===== src/rtl/board_controller.sv =====
// board_controller: debounced two-button paddle mover with per-frame stepping, acceleration and edge clamps
//   clk        system clock
//   reset      asynchronous active-low reset
//   btn_left   raw left button (async, bouncy)
//   btn_right  raw right button (async, bouncy)
//   pause      freezes board position and acceleration
//   x, y       VGA scan position, used to derive the once-per-frame refresh tick
//   board_x    board left edge; board_y constant board top
//   moving     board steps on the next refresh tick
//   at_left    board sits at column 0; at_right board sits at the rightmost legal column
module board_controller #(
  parameter int X_MAX           = 639,
  parameter int BOARD_WIDTH     = 64,
  parameter int BOARD_Y         = 440,
  parameter int BOARD_X_INIT    = 288,
  parameter int DEBOUNCE_CYCLES = 1000000,
  parameter int SPEED_MIN       = 1,
  parameter int SPEED_MAX       = 8,
  parameter int ACCEL_TICKS     = 8
) (
  input  logic       clk,
  input  logic       reset,
  input  logic       btn_left,
  input  logic       btn_right,
  input  logic       pause,
  input  logic [9:0] x,
  input  logic [9:0] y,
  output logic [9:0] board_x,
  output logic [9:0] board_y,
  output logic       moving,
  output logic       at_left,
  output logic       at_right
);
  typedef enum logic [1:0] {IDLE, MOVE_L, MOVE_R} state_t;
  localparam int XR = X_MAX + 1 - BOARD_WIDTH;
  localparam int CW = $clog2(DEBOUNCE_CYCLES + 1);
  localparam int SW = $clog2(SPEED_MAX + 1);
  localparam int HW = $clog2(ACCEL_TICKS + 1);
  logic [1:0] sl_q, sl_d, sr_q, sr_d;
  logic dbl_q, dbl_d, dbr_q, dbr_d;
  logic [CW-1:0] cntl_q, cntl_d, cntr_q, cntr_d;
  logic cond_q, cond_d;
  state_t state_q, state_d;
  logic [SW-1:0] speed_q, speed_d, spd;
  logic [HW-1:0] hold_q, hold_d, hld;
  logic [9:0] board_x_q, board_x_d, nx_l, nx_r;
  logic moving_q, moving_d, at_left_q, at_left_d, at_right_q, at_right_d;
  logic diff_l, diff_r, done_l, done_r, tick, restart, step, wrap;
  logic [10:0] dif, sum;
  always_comb begin
    sl_d = {sl_q[0], btn_left};
    sr_d = {sr_q[0], btn_right};
    diff_l = sl_q[1] ^ dbl_q;
    diff_r = sr_q[1] ^ dbr_q;
    done_l = diff_l && cntl_q == CW'(DEBOUNCE_CYCLES - 1);
    done_r = diff_r && cntr_q == CW'(DEBOUNCE_CYCLES - 1);
    dbl_d = dbl_q ^ done_l;
    dbr_d = dbr_q ^ done_r;
    cntl_d = (diff_l && !done_l) ? cntl_q + 1'b1 : '0;
    cntr_d = (diff_r && !done_r) ? cntr_q + 1'b1 : '0;
    cond_d = (y == 10'd481) && (x == 10'd0);
    tick = cond_d && !cond_q;
    state_d = (dbl_q == dbr_q) ? IDLE : dbl_q ? MOVE_L : MOVE_R;
    // a direction change or IDLE restarts acceleration in the same cycle, so a coincident tick uses SPEED_MIN
    restart = (state_d != state_q) || (state_d == IDLE);
    spd = restart ? SW'(SPEED_MIN) : speed_q;
    hld = restart ? '0 : hold_q;
    step = tick && !pause && (state_d != IDLE);
    // 11-bit arithmetic: bit 10 of dif flags an underflow past column 0
    dif = {1'b0, board_x_q} - 11'(spd);
    sum = {1'b0, board_x_q} + 11'(spd);
    nx_l = dif[10] ? 10'd0 : dif[9:0];
    nx_r = (sum > 11'(XR)) ? 10'(XR) : sum[9:0];
    board_x_d = !step ? board_x_q : (state_d == MOVE_L) ? nx_l : nx_r;
    wrap = hld == HW'(ACCEL_TICKS - 1);
    hold_d = !step ? hld : wrap ? '0 : hld + 1'b1;
    speed_d = (!step || !wrap || spd >= SW'(SPEED_MAX)) ? spd : spd + 1'b1;
    moving_d = (state_d != IDLE) && !pause;
    at_left_d = board_x_d == 10'd0;
    at_right_d = board_x_d == 10'(XR);
  end
  always_ff @(posedge clk or negedge reset) begin
    if (!reset) begin
      sl_q       <= '0;
      sr_q       <= '0;
      dbl_q      <= 1'b0;
      dbr_q      <= 1'b0;
      cntl_q     <= '0;
      cntr_q     <= '0;
      cond_q     <= 1'b0;
      state_q    <= IDLE;
      speed_q    <= SW'(SPEED_MIN);
      hold_q     <= '0;
      board_x_q  <= 10'(BOARD_X_INIT);
      moving_q   <= 1'b0;
      at_left_q  <= 1'b0;
      at_right_q <= 1'b0;
    end else begin
      sl_q       <= sl_d;
      sr_q       <= sr_d;
      dbl_q      <= dbl_d;
      dbr_q      <= dbr_d;
      cntl_q     <= cntl_d;
      cntr_q     <= cntr_d;
      cond_q     <= cond_d;
      state_q    <= state_d;
      speed_q    <= speed_d;
      hold_q     <= hold_d;
      board_x_q  <= board_x_d;
      moving_q   <= moving_d;
      at_left_q  <= at_left_d;
      at_right_q <= at_right_d;
    end
  end
  assign board_x  = board_x_q;
  assign board_y  = 10'(BOARD_Y);
  assign moving   = moving_q;
  assign at_left  = at_left_q;
  assign at_right = at_right_q;
endmodule

===== config.mk =====
export PLATFORM = ihp-sg13g2
export DESIGN_NAME = board_controller
export DESIGN_NICKNAME = d
export VERILOG_FILES = /design/src/rtl/board_controller.sv
export SDC_FILE = /design/constraint.sdc
export NUM_CORES = 1
export LEC_CHECK = 0
export BUFFER_PORTS_ARGS = -buffer_cell sg13g2_buf_4
export CAP_MARGIN = 25
export CORE_AREA = 20 20 148 139
export DETAILED_ROUTE_END_ITERATION = 16
export DIE_AREA = 0 0 168 159
export PLACE_DENSITY = 0.83
export REMOVE_ABC_BUFFERS = 1
export SYNTH_ARGS = -nofsm -noshare
export SYNTH_HDL_FRONTEND = slang
export SYNTH_SLANG_ARGS = --single-unit

===== constraint.sdc =====
create_clock -name clk -period 2.29 [get_ports clk]
set_clock_uncertainty 0.15 [all_clocks]
set_input_delay 0.1145 -clock clk [delete_from_list [all_inputs] [get_ports clk]]
set_output_delay 0.1145 -clock clk [all_outputs]
set_load 0.01 [all_outputs]

* After elaboration in Yosys (flattened, before gate mapping)
Index checks and enable logic that the tools add are counted.
** Word-level totals
- Register bits :: 70
- Input port bits :: 25
- Output and inout port bits :: 23
- Word-level logic and storage cells :: 69
** Operators by class
- Add/subtract/negate cells :: 6
- Order comparisons :: 2
- Eq/ne operators :: 8
- Muxes and demuxes :: 13
- Bitwise operators :: 4
- Reduce and logical (&&, ||, !) cells :: 22
** Operators by type and width (number)
- $add A20 B1 Y20 const B :: 2
- $eq A20 B20 Y1 const B :: 2
- $mux W10 :: 4
- $mux W20 :: 2
- $logic_not A10 Y1 :: 2
- $mux W4 :: 5
- $add A10 B4 Y11 :: 1
- $gt A11 B10 Y1 const B :: 1
- $sub A10 B4 Y11 :: 1
- $eq A10 B10 Y1 const B :: 1
- $eq A10 B9 Y1 const B :: 1
- $logic_and A1 B1 Y1 :: 9
- $add A4 B1 Y4 const B :: 2
- $logic_not A1 Y1 :: 6
- $eq A4 B3 Y1 const B :: 1
- $ge A4 B4 Y1 const B :: 1
- $mux W2 :: 2
- $xor A1 B1 Y1 :: 4
- $logic_or A1 B1 Y1 :: 3
- $eq A2 B1 Y1 const B :: 1
- $logic_not A2 Y1 :: 1
- $ne A2 B2 Y1 :: 1
- $reduce_bool A2 Y1 :: 1
- $eq A1 B1 Y1 :: 1

* Depth between registers and ports, before layout
Gate-level depths: netlist (run 1).
- Depth in word-level cells :: 11
- Mapped depth :: 17
- Depth with buffers taken out :: 12

* Least setup slack after synthesis (run 1)
Ideal clock, no wire load.
- Path kind :: flip-flop to flip-flop
- Start point :: register dbr_q
- End point :: register at_right_q (netlist: at_right)
- Library setup time :: 0.139 ns
- Data arrival time :: 1.810 ns
- Required time :: 2.001 ns
- Path slack :: 0.191 ns
- Stages on the path, launching flop included :: 17
- Buffers on the path :: 4
- Clock period less this slack :: 2.099 ns
- Cells stage by stage :: dfrbpq_1 > buf_8 > inv_4 > nand2_2 > inv_4 > a22oi_1 > buf_4 > buf_8 > or3_1 > a221oi_1 > o21ai_1 > buf_4 > nand2b_1 > a21oi_1 > nand4_1 > or4_1 > nor4_1
** Between the ends
- Cells in the longest elaborated chain, start to end :: 11
- Elaborated cells on any way between the ends :: 17
- Classes of those cells :: add/sub: 2; order compare: 1; eq/ne: 4; mux: 6; reduce/logical: 4
** RTL lines
- from (decl) :: line 40 : logic dbl_q, dbl_d, dbr_q, dbr_d;
- from (signal assigned) :: line 102 : dbr_q <= dbr_d;
- $eq A1 B1 Y1 (*) :: line 63 : state_d = (dbl_q == dbr_q) ? IDLE : dbl_q ? MOVE_L : MOVE_R;
- $mux W2 (*) :: line 63
- net state_d[0] :: line 43 : state_t state_q, state_d;
- $ne A2 B2 Y1 / $logic_not A2 Y1 (equally long branches) :: line 65 : restart = (state_d != state_q) || (state_d == IDLE);
- $logic_or A1 B1 Y1 :: line 65
- $mux W4 :: line 66 : spd = restart ? SW'(SPEED_MIN) : speed_q;
- $add A10 B4 Y11 :: line 71 : sum = {1'b0, board_x_q} + 11'(spd);
- $gt A11 B10 Y1 :: line 73 : nx_r = (sum > 11'(XR)) ? 10'(XR) : sum[9:0];
- $mux W10 :: line 73
- $mux W10 :: line 74 : board_x_d = !step ? board_x_q : (state_d == MOVE_L) ? nx_l : nx_r;
- $mux W10 (*) :: line 74
- $eq A10 B10 Y1 (*) :: line 80 : at_right_d = board_x_d == 10'(XR);
- net at_right_d :: line 47 : logic moving_q, moving_d, at_left_q, at_left_d, at_right_q, at_right_d;
- to (signal assigned) :: line 112 : at_right_q <= at_right_d;
- to (decl) :: line 47
The timed path passes the listed nets; every way through them passes the cells marked *.

* Worst setup path in the final report (run 1)
- Start point :: register board_x_q[1] (netlist: board_x[1])
- End point :: register at_right_q (netlist: at_right)
** Between the ends
- Cells in the longest elaborated chain, start to end :: 6
- Elaborated cells on any way between the ends :: 8
- Classes of those cells :: add/sub: 2; order compare: 1; eq/ne: 1; mux: 4
** RTL lines
- from (decl) :: line 46 : logic [9:0] board_x_q, board_x_d, nx_l, nx_r;
- from (signal assigned) :: line 94 : board_x_q <= 10'(BOARD_X_INIT);
- from (signal assigned) :: line 109 : board_x_q <= board_x_d;
- $add A10 B4 Y11 :: line 71
- $gt A11 B10 Y1 :: line 73
- $mux W10 :: line 73
- $mux W10 :: line 74
- $mux W10 (*) :: line 74
- $eq A10 B10 Y1 (*) :: line 80
- net at_right_d :: line 47
Marked as above.

==> reports/qor.txt, run 1 <==
status - complete, but fails checks
failing checks - fanout limit
IO buf count - 37
worst slack, placed - 37.27 ps
Residual DRC - 0
CP max stage cell - dfrbpq_1
actual slew at the worst max-slew pin - 381.2 ps
Hold Slack - 43.10 ps
die width - 168 um
CTS clk-pin slew, worst paths - 30 ps
final hold viol count - 0
switching portion of total power - 14.57%
drt pass-1 iters - 5
CP Launch Type - flip-flop
CP Data Arrival Time - 2290 ps
Global Route Usage Sum - 7.915%
starting density of the core - 55.09%
CTS H-Tree Depth - 4
Routed Antenna Nets - 0
Distinct cells, synth - 35
first-pass GRT wire length - 24.88 mm
Synth Flop Type - dfrbpq_1
Critical Path Max Stage Delay - 280 ps
HP Class - flip-flop to flip-flop
final setup TNS - 0 ps
routed wire length - 15.39 mm
Cell Chain, Critical Path - buf_1 > and2_1 > o21ai_1 > buf_1 > a221oi_1 > a21o_1 > a21oi_1 > a221oi_1 > nand4_1 > or4_1 > nor4_1
fin crit share - 98.34%
area of the multi-input gates - 4013 um^2
share of layout cells above drive strength 1 - 11.96%
Peak supply drop - 5581 uV
post-synthesis instance area - 7976 um^2
Pwr Density - 278.6 nW/um^2
Post-Layout Cell Count - 644
gpl congestion - 0.5329
worst skew pair latency - 330 ps
Avg WL per Cell - 23.90 um
# nets final - 661
mux cell area share after synthesis - 0.6825%
Largest delay share family, worst path - compound AO/OA/AOI/OAI gates
# IOs - 48
Clock Tree Root - buf_4
clock power share - 33.6%
die height - 159 um
unrepaired setup endpoints after global routing - yes
# fillers - 697
CTS tree - built
grt ovf - 0
Max Freq - 444.0 MHz
Clock Path Buffers - 2
Pint - 2225 uW
Crit. End Element - flip-flop
most used cells in the layout excluding fill and tap cells - nor2_1, dfrbpq_1, buf_1, nand2_1, buf_4
# setup viols final - 0
FP Rows - 30
Sink Count - 70
Gate Count Post-Synth - 536
Syn-to-layout area delta - 17.20%
worst-path fanout max - 8
Inserted Clock Buffers - 17
Area contributors post-synth - dfrbpq_1, nor2_1, xnor2_1
Seq/Total Area, Yosys - 43.00%
fraction of the mapped netlist area in simple logic gates - 29.82%
vias per inst - 6.335
FF+latch area - 3435 um^2
Crit path buffers/inverters - 2
max-fanout violation count - 1
DIE AREA - 26710 um^2
Placed Cells incl. Taps - 595
Antenna Cells - 0
max cap viols - 0
largest family of logic cells by synthesized area - simple AND/OR/NAND/NOR gates
Core Region - 14480 um^2
most common cell after layout, fill and taps aside - nor2_1
total power draw - 2605 uW
n_taps - 0
largest net degree at the start of global routing - 17
static leakage - 0.3794 uW
initial antenna violation count - 0
WS Path Type - flip-flop to flip-flop
Psw - 379.4 uW
final worst slack - 37.97 ps
Worst Path Required - 2330 ps
Synth area leader - dfrbpq_1
Starting DRT DRC Count - 252
vias in the first global route - 4121
post-synth top area share - 43.00%
Mapped Avg Cell Area - 14.88 um^2
compound-cell area share of the yosys netlist - 10.01%
XOR/XNOR Fraction of Synth Area - 9.464%
max_slew headroom - 84.80%
post-layout minimum cycle time - 2252 ps
Yosys warnings - 1
Sequential Power Share - 63.6%
Vias - 4080
combinational share of power - 2.8%
Yosys reg bits - 70
fin. max-slew vios - 0
hpwl dp - 11.75 mm
==> flip-flops by register name, indices dropped and copies added (netlist names), 2 cells and up <==
| name | flops |
|---|---|
| board_x | 10 |
| cntl_q | 20 |
| cntr_q | 20 |
| hold_q | 4 |
| sl_q | 2 |
| speed_q | 4 |
| sr_q | 2 |
| state_q | 2 |
==> through the flow <==
stage / util, % / instance area, um^2
2_1_floorplan: - / 7619
3_5_place_dp: 59.67 / 8640
5_1_grt: 64.56 / 9348
3_3_place_gp: 59.67 / 8640
6_report: 64.56 / 9348
4_1_cts: 63.55 / 9201
==> synth_stat cells, types with 8 or more instances <==
| master | n |
|---|---|
| a21oi_1 | 21 |
| nor2b_1 | 8 |
| dfrbpq_1 | 70 |
| xnor2_1 | 30 |
| nor2_1 | 73 |
| and2_1 | 14 |
| xor2_1 | 22 |
| inv_1 | 20 |
| buf_1 | 37 |
| nor3_1 | 21 |
| nand2b_1 | 27 |
| nor4_1 | 17 |
| o21ai_1 | 30 |
| a221oi_1 | 10 |
| nand3b_1 | 8 |
| nand4_1 | 8 |
| a22oi_1 | 8 |
| nand2_1 | 41 |
| nand3_1 | 18 |
==> metal layers <==
layer   wire [um]  vias to the layer above  GRT usage (%)
Metal5         33                        -        0.05256
Metal4        719                        4         0.2018
Metal3       6953                      160          12.64
Metal2       7681                     1846          19.56
Metal1          -                     2070              -
==> worst reg2reg max path, stage by stage, from the launching register on <==
cell and delay [ps]:
dfrbpq_1 280, buf_1 150, and2_1 140, o21ai_1 100, buf_1 100, a221oi_1 260
a21o_1 160, a21oi_1 70, a221oi_1 200, nand4_1 160, or4_1 210, nor4_1 140
==> logic make-up after synthesis <==
logic type	Yosys count
other cells	2
mux	3
simple gates	265
xor+xnor	52
flops	70
compound gates	77
buf+inv	67
==> worst paths after layout <==
| check | from | endpoint | slack [ps] | cells past startpoint |
|---|---|---|---|---|
| hold / removal | sr_q[0]$_DFF_PN0_ | sr_q[1]$_DFF_PN0_ | 40 | 0 |
| min in group asynchronous | reset | cntl_q[18]$_DFF_PN0_ | 220 | 2 |
| setup / recovery | board_x[1]$_DFF_PN0_ | at_right$_DFF_PN0_ | 40 | 11 |
| setup reg to reg | board_x[1]$_DFF_PN0_ | at_right$_DFF_PN0_ | 40 | 11 |
| max in group asynchronous | reset | speed_q[1]$_DFF_PN0_ | 1110 | 5 |
| hold reg to reg | sr_q[0]$_DFF_PN0_ | sr_q[1]$_DFF_PN0_ | 40 | 0 |
==> final cells by class <==
cell class / instances / share of cell area [%]
Multi-Input combinational cell: 397 / 42.93
Sequential cell: 70 / 36.74
Timing Repair Buffer: 118 / 13.37
Clock buffer: 17 / 4.193
Inverter: 22 / 1.398
Tie cell: 10 / 0.7764
Clock inverter: 10 / 0.5823
==> what timing repair did <==
action,4_1_cts,5_1_grt
setup buffers,0,15
endpoints found under the hold margin,10,0
setup endpoints to repair,0,3
gates resized for setup,0,11
hold buffers,7,0
==> power by group through the flow <==
| stage | registers (uW) | clock network [uW] | logic (uW) |
|---|---|---|---|
| 6_report | 1660 | 876 | 72.1 |
| 5_1_grt | 1660 | 945 | 78.9 |
| 4_1_cts | 1660 | 893 | 71.5 |
| 3_5_place_dp | 1670 | 0 | 65.2 |
| 3_3_place_gp | 1670 | 0 | 62.8 |
| 2_1_floorplan | 1670 | 0 | 18.2 |
Note: power is estimated with default switching activity, not from simulation.
==> run 2: changes to the inputs <==
--- a/config.mk
+++ b/config.mk
@@ -7,10 +7,11 @@
 export LEC_CHECK = 0
 export BUFFER_PORTS_ARGS = -buffer_cell sg13g2_buf_4
 export CAP_MARGIN = 25
-export CORE_AREA = 20 20 148 139
+export CORE_AREA = 20 20 142 145
 export DETAILED_ROUTE_END_ITERATION = 16
-export DIE_AREA = 0 0 168 159
-export PLACE_DENSITY = 0.83
+export DIE_AREA = 0 0 162 165
+export HOLD_SLACK_MARGIN = 0.03
+export PLACE_DENSITY = 0.82
 export REMOVE_ABC_BUFFERS = 1
 export SYNTH_ARGS = -nofsm -noshare
 export SYNTH_HDL_FRONTEND = slang
==> constraint.sdc (replaced) <==
create_clock -name clk -period 2.29 [get_ports clk]
set_clock_uncertainty 0.15 [all_clocks]
set_input_delay 0.1145 -clock clk [delete_from_list [all_inputs] [get_ports clk]]
set_output_delay 0.1145 -clock clk [all_outputs]
set_load 0.05 [all_outputs]
==> run 2 against run 1 <==
Net effect: the flow still finishes with violations (fanout limit); die area hardly changed; critical path depth is 2 higher; design area is 1.6% higher; critical endpoint unchanged; highest routed layer unchanged.
==> reports/qor.txt, run 2 (synthesized netlist as in run 1, its figures left out) <==
CTS clk-pin slew, worst paths - 30 ps (about the same)
CP Data Arrival Time - 2320 ps (+30 ps)
failing checks - fanout limit
Avg WL per Cell - 23.58 um (-1.3%)
max cap viols - 0 (unchanged)
worst skew pair latency - 330 ps (about the same)
Vias - 4131 (+1.3%)
IO buf count - 37 (unchanged)
# setup viols final - 0 (unchanged)
actual slew at the worst max-slew pin - 312.0 ps (-69.24 ps)
n_taps - 0 (unchanged)
Critical Path Max Stage Delay - 270 ps (about the same)
max-fanout violation count - 1 (unchanged)
die height - 165 um (+3.8%)
Sink Count - 70 (unchanged)
Routed Antenna Nets - 0 (unchanged)
area of the multi-input gates - 4052 um^2 (+0.95%)
static leakage - 0.3807 uW (+0.35%)
combinational share of power - 3.2% (+0.4 points)
Hold Slack - 41.21 ps (-1.892 ps)
Crit path depth - 13 (+2)
Syn-to-layout area delta - 19.06%
worst hold path depth - 0 (unchanged)
WS Path Type - flip-flop to flip-flop
HP Class - flip-flop to flip-flop
hpwl dp - 11.82 mm (+0.64%)
FP Rows - 32 (+6.7%)
CTS tree - built
Psw - 390.5 uW (+2.9%)
Core Region - 14690 um^2 (+1.5%)
post-layout minimum cycle time - 2276 ps (+24.41 ps)
# IOs - 48 (unchanged)
most used cells in the layout excluding fill and tap cells - nor2_1, buf_1, dfrbpq_1, nand2_1, buf_4
Global Route Usage Sum - 7.968% (+0.054 points)
fin. max-slew vios - 0 (unchanged)
Crit path buffers/inverters - 3 (+1)
grt ovf - 0 (unchanged)
worst-path fanout max - 8 (unchanged)
share of layout cells above drive strength 1 - 13.13% (+1.2 points)
Peak supply drop - 3468 uV (-38%)
Inserted Clock Buffers - 17 (unchanged)
final hold viol count - 0 (unchanged)
reg2reg path depth - 13 (+2)
Starting DRT DRC Count - 255 (+1.2%)
Max Freq - 439.3 MHz (-1.1%)
Sequential Power Share - 63.4% (-0.2 points)
vias per inst - 6.307 (-0.45%)
unrepaired setup endpoints after global routing - yes
Worst Path Required - 2330 ps (about the same)
drt pass-1 iters - 5 (unchanged)
CTS H-Tree Depth - 4 (unchanged)
first-pass GRT wire length - 24.76 mm (-0.49%)
FF+latch area - 3435 um^2 (unchanged)
# fillers - 721 (+3.4%)
starting density of the core - 54.30% (-0.79 points)
DIE AREA - 26730 um^2 (about the same)
Pint - 2225 uW (about the same)
r2r setup slk - 10 ps (-20 ps)
switching portion of total power - 14.93% (+0.36 points)
largest net degree at the start of global routing - 17 (unchanged)
Cell Chain, Critical Path - nor2b_2 > a22oi_1 > buf_8 > buf_1 > o21ai_1 > a221oi_1 > buf_1 > a21oi_2 > nor2_2 > a221oi_1 > nand4_1 > or4_1 > nor4_2
status - complete, but fails checks
CP max stage cell - or4_1
# nets final - 672 (+1.7%)
Residual DRC - 0 (unchanged)
Pwr Density - 275.4 nW/um^2 (-1.2%)
max_slew headroom - 87.56% (+2.8 points)
CP Launch Type - flip-flop
vias in the first global route - 4013 (-2.6%)
Largest delay share family, worst path - simple AND/OR/NAND/NOR gates
gpl congestion - 0.5128 (-3.8%)
final non-filler cell area - 9497 um^2 (+1.6%)
routed wire length - 15.44 mm (+0.36%)
initial antenna violation count - 0 (unchanged)
die width - 162 um (-3.6%)
fin crit share - 99.41% (+1.1 points)
Clock Tree Root - buf_4
Post-DP Area - 8613 um^2 (-0.31%)
Crit. End Element - flip-flop
Clock Path Buffers - 2 (unchanged)
Antenna Cells - 0 (unchanged)
clock power share - 33.4% (-0.2 points)
-- run 2: area by class of cell --
| type | instances | share of cell area [%] |
|---|---|---|
| Sequential cell | 70 | 36.17 |
| Inverter | 22 | 1.376 |
| Clock inverter | 10 | 0.5732 |
| Multi-Input combinational cell | 397 | 42.66 |
| Tie cell | 10 | 0.7642 |
| Timing Repair Buffer | 129 | 14.33 |
| Clock buffer | 17 | 4.127 |
-- run 2: per-stage QoR --
stage          utilization, %  worst slack [ps]  std cells  total power (uW)  setup TNS, ps
4_1_cts                 63.01             27.50        639              2628              0
3_5_place_dp            58.63            -41.95        596              1751         -55.07
5_1_grt                 64.65            -85.09        655              2692         -153.7
2_1_floorplan               -            -649.2        499              1703          -4206
3_3_place_gp            58.63             96.27        596              1748              0
6_report                64.65             13.57        655              2615              0
-- run 2: path summary, 6_finish.rpt --
path / start / to
worst max-delay path: dbr_q$_DFF_PN0_ / at_right$_DFF_PN0_
worst min-delay path: sl_q[0]$_DFF_PN0_ / sl_q[1]$_DFF_PN0_
worst max register to register: dbr_q$_DFF_PN0_ / at_right$_DFF_PN0_
worst min register to register: sl_q[0]$_DFF_PN0_ / sl_q[1]$_DFF_PN0_
max in group asynchronous: reset / board_x[3]$_DFF_PN0_
min in group asynchronous: reset / cntl_q[9]$_DFF_PN0_
-- run 2: power groups by stage --
stage | sequential (uW) | combinational, uW | clock [uW]
2_1_floorplan | 1670 | 30.7 | 0
3_3_place_gp | 1670 | 75.6 | 0
3_5_place_dp | 1670 | 78.1 | 0
4_1_cts | 1660 | 84.4 | 887
5_1_grt | 1660 | 92.2 | 943
6_report | 1660 | 84.7 | 874
-- run 2: layer usage --
layer   global-route usage (%)  wire, um
Metal5                       0         6
Metal4                  0.2274       814
Metal3                   11.79      6506
Metal2                   21.11      8116
-- run 2: worst reg2reg max path, stage delays in order (launching register included) --
cell,delay [ps]
dfrbpq_2,210
nor2b_2,130
a22oi_1,90
buf_8,110
buf_1,70
o21ai_1,160
a221oi_1,150
buf_1,120
a21oi_2,120
nor2_2,60
a221oi_1,190
nand4_1,160
or4_1,270
nor4_2,150
-- run 2: timing repair --
action / 4_1_cts / 5_1_grt
setup buffers: 9 / 17
setup endpoints to repair: 2 / 3
endpoints found under the hold margin: 11 / 0
hold buffers: 7 / 0
resized for setup: 3 / 23
pin swaps: 6 / 27
==> run 3: changes to the inputs <==
--- a/config.mk
+++ b/config.mk
@@ -7,9 +7,9 @@
 export LEC_CHECK = 0
 export BUFFER_PORTS_ARGS = -buffer_cell sg13g2_buf_4
 export CAP_MARGIN = 25
-export CORE_AREA = 20 20 142 145
+export CORE_AREA = 17 17 139 142
 export DETAILED_ROUTE_END_ITERATION = 16
-export DIE_AREA = 0 0 162 165
+export DIE_AREA = 0 0 156 159
 export HOLD_SLACK_MARGIN = 0.03
 export PLACE_DENSITY = 0.82
 export REMOVE_ABC_BUFFERS = 1
==> run 3 against run 2 <==
Net effect: the flow still finishes with violations (fanout limit); utilization is 0.16 points lower; worst setup slack got worse by 9.0 ps; wire length hardly changed; non-clock buffer count decreased by 2; combinational power shrank 0.6%; clock-buffer cell count unchanged; critical path depth is the same.
==> reports/qor.txt, run 3 (synthesized netlist as in run 1, its figures left out) <==
WS Path Type - flip-flop to flip-flop
HP Class - flip-flop to flip-flop
fin. max-slew vios - 0 (unchanged)
status - complete, but fails checks
worst hold path depth - 0 (unchanged)
share of layout cells above drive strength 1 - 13.02% (-0.11 points)
Cell Chain, Critical Path - inv_4 > nand2_2 > inv_4 > a22oi_1 > buf_8 > o21ai_1 > a221oi_1 > a21o_1 > a21oi_2 > a221oi_1 > nand4_1 > or4_1 > nor4_2
Vias - 4189 (+1.4%)
most used cells in the layout excluding fill and tap cells - nor2_1, buf_1, dfrbpq_1, nand2_1, buf_4
max-fanout violation count - 1 (unchanged)
DIE AREA - 24800 um^2 (-7.2%)
CTS H-Tree Depth - 4 (unchanged)
max cap viols - 0 (unchanged)
area of the multi-input gates - 4073 um^2 (+0.54%)
hpwl dp - 11.31 mm (-4.4%)
worst-path fanout max - 7 (-1)
Worst Hold End - sl_q[1]$_DFF_PN0_
Largest delay share family, worst path - compound AO/OA/AOI/OAI gates
gpl congestion - 0.4867 (-5.1%)
Pwr Density - 277.1 nW/um^2 (+0.60%)
# setup viols final - 0 (unchanged)
max_slew headroom - 87.00% (-0.55 points)
die width - 156 um (-3.7%)
Crit path buffers/inverters - 3 (unchanged)
# nets final - 670 (-0.30%)
die height - 159 um (-3.6%)
gr busiest metal - Metal2
routed wire length - 15.45 mm (about the same)
CTS tree - built
n_taps - 0 (unchanged)
grt ovf - 0 (unchanged)
final non-filler cell area - 9473 um^2 (-0.25%)
worst min-delay path startpoint - sl_q[0]$_DFF_PN0_
Worst Path Required - 2340 ps (about the same)
unrepaired setup endpoints after global routing - yes
grt Metal3 use - 12.48% (+0.69 points)
Starting DRT DRC Count - 390 (+53%)
IO buf count - 37 (unchanged)
Avg WL per Cell - 23.66 um (+0.33%)
vias in the first global route - 4006 (-0.17%)
final hold viol count - 0 (unchanged)
CP Launch Type - flip-flop
Reg2Reg Capture Point - at_right$_DFF_PN0_
Routed Antenna Nets - 0 (unchanged)
FP Rows - 32 (unchanged)
largest net degree at the start of global routing - 17 (unchanged)
fin crit share - 99.80% (+0.39 points)
worst r2r src - dbr_q$_DFF_PN0_
Metal2 Use GR - 21.28% (+0.17 points)
FF+latch area - 3433 um^2 (about the same)
Clock Path Buffers - 2 (unchanged)
static leakage - 0.3838 uW (+0.81%)
Crit. End Element - flip-flop
# IOs - 48 (unchanged)
reg2reg path depth - 13 (unchanged)
starting density of the core - 54.30% (unchanged)
CP max stage cell - a221oi_1
Post-Layout Cell Count - 653 (-0.31%)
Global Route Usage Sum - 8.233% (+0.26 points)
first-pass GRT wire length - 24.22 mm (-2.2%)
Residual DRC - 0 (unchanged)
Post-DP Area - 8631 um^2 (+0.21%)
vias per inst - 6.415 (+1.7%)
Max Freq - 437.6 MHz (-0.39%)
drt pass-1 iters - 4 (-1)
CTS clk-pin slew, worst paths - 40 ps (about the same)
Critical Path Max Stage Delay - 310 ps (+40 ps)
Core Region - 14690 um^2 (unchanged)
Inserted Clock Buffers - 17 (unchanged)
initial antenna violation count - 0 (unchanged)
# fillers - 727 (+0.83%)
Clock Tree Root - buf_4
Antenna Cells - 0 (unchanged)
failing checks - fanout limit
Sink Count - 70 (unchanged)
Util after Layout - 64.49% (-0.16 points)
worst skew pair latency - 330 ps (about the same)
GR Util Metal4 - 0.01783% (-0.21 points)
Syn-to-layout area delta - 18.77%
post-layout minimum cycle time - 2285 ps (+8.982 ps)
actual slew at the worst max-slew pin - 325.8 ps (+13.87 ps)
Placed Cells incl. Taps - 599 (+0.50%)
Peak supply drop - 2968 uV (-14%)
total power draw - 2625 uW (+0.35%)
CP Data Arrival Time - 2330 ps (about the same)
final setup TNS - 0 ps (unchanged)
r2r setup slk - 5 ps (about the same)
-- run 3: cell count changes in the layout (fill, tap and decap cells not counted), sizes merged --
cell,delta
buf,-2
-- run 3: per-layer routing --
layer,routed length (um),up-vias
Metal1,-,2084
Metal2,8053,1925
Metal3,6405,180
Metal4,989,0
Metal5,0,-
-- run 3: metrics by stage --
step,hold WS (ps),setup WS [ps]
after floorplan,-3.270,-649.2
after global placement,35.83,76.73
after detailed placement,39.49,-14.65
after CTS,37.02,2.533
after global routing,56.02,-91.61
final,49.33,4.584
-- run 3: report_power, final --
group	internal (uW)	total, uW	switching [uW]
Combinational	35.7	84.2	48.4
Clock	539	884	345
Sequential	1650	1660	6.19
Total	2230	2620	399
-- run 3: layout make-up --
type	count	area share [%]
sequential	70	36.24
tie	10	0.7661
timing repair buffer	127	13.91
clock buffer	17	4.137
multi-input combinational	397	43.00
inverter	22	1.379
clock inverter	10	0.5746
-- run 3: worst max path at each step --
| stage | startpoint | end | slack, ps | cells after the start |
|---|---|---|---|---|
| floorplan | dbr_q$_DFF_PN0_ | at_right$_DFF_PN0_ | -650 | 12 |
| global placement | dbr_q$_DFF_PN0_ | at_right$_DFF_PN0_ | 80 | 11 |
| detailed placement | dbr_q$_DFF_PN0_ | at_right$_DFF_PN0_ | -10 | 14 |
| CTS | dbr_q$_DFF_PN0_ | at_right$_DFF_PN0_ | 3 | 14 |
| global route | dbr_q$_DFF_PN0_ | at_right$_DFF_PN0_ | -90 | 13 |
| finish | dbr_q$_DFF_PN0_ | at_right$_DFF_PN0_ | 5 | 13 |
-- run 3: repair_timing --
| item | in CTS | in global routing |
|---|---|---|
| hold buffers | 7 | 0 |
| setup buffers | 1 | 19 |
| hold endpoints to repair | 21 | 0 |
| endpoints found under the setup margin | 2 | 3 |
| gates resized for setup | 1 | 24 |
| pin swaps | 2 | 23 |
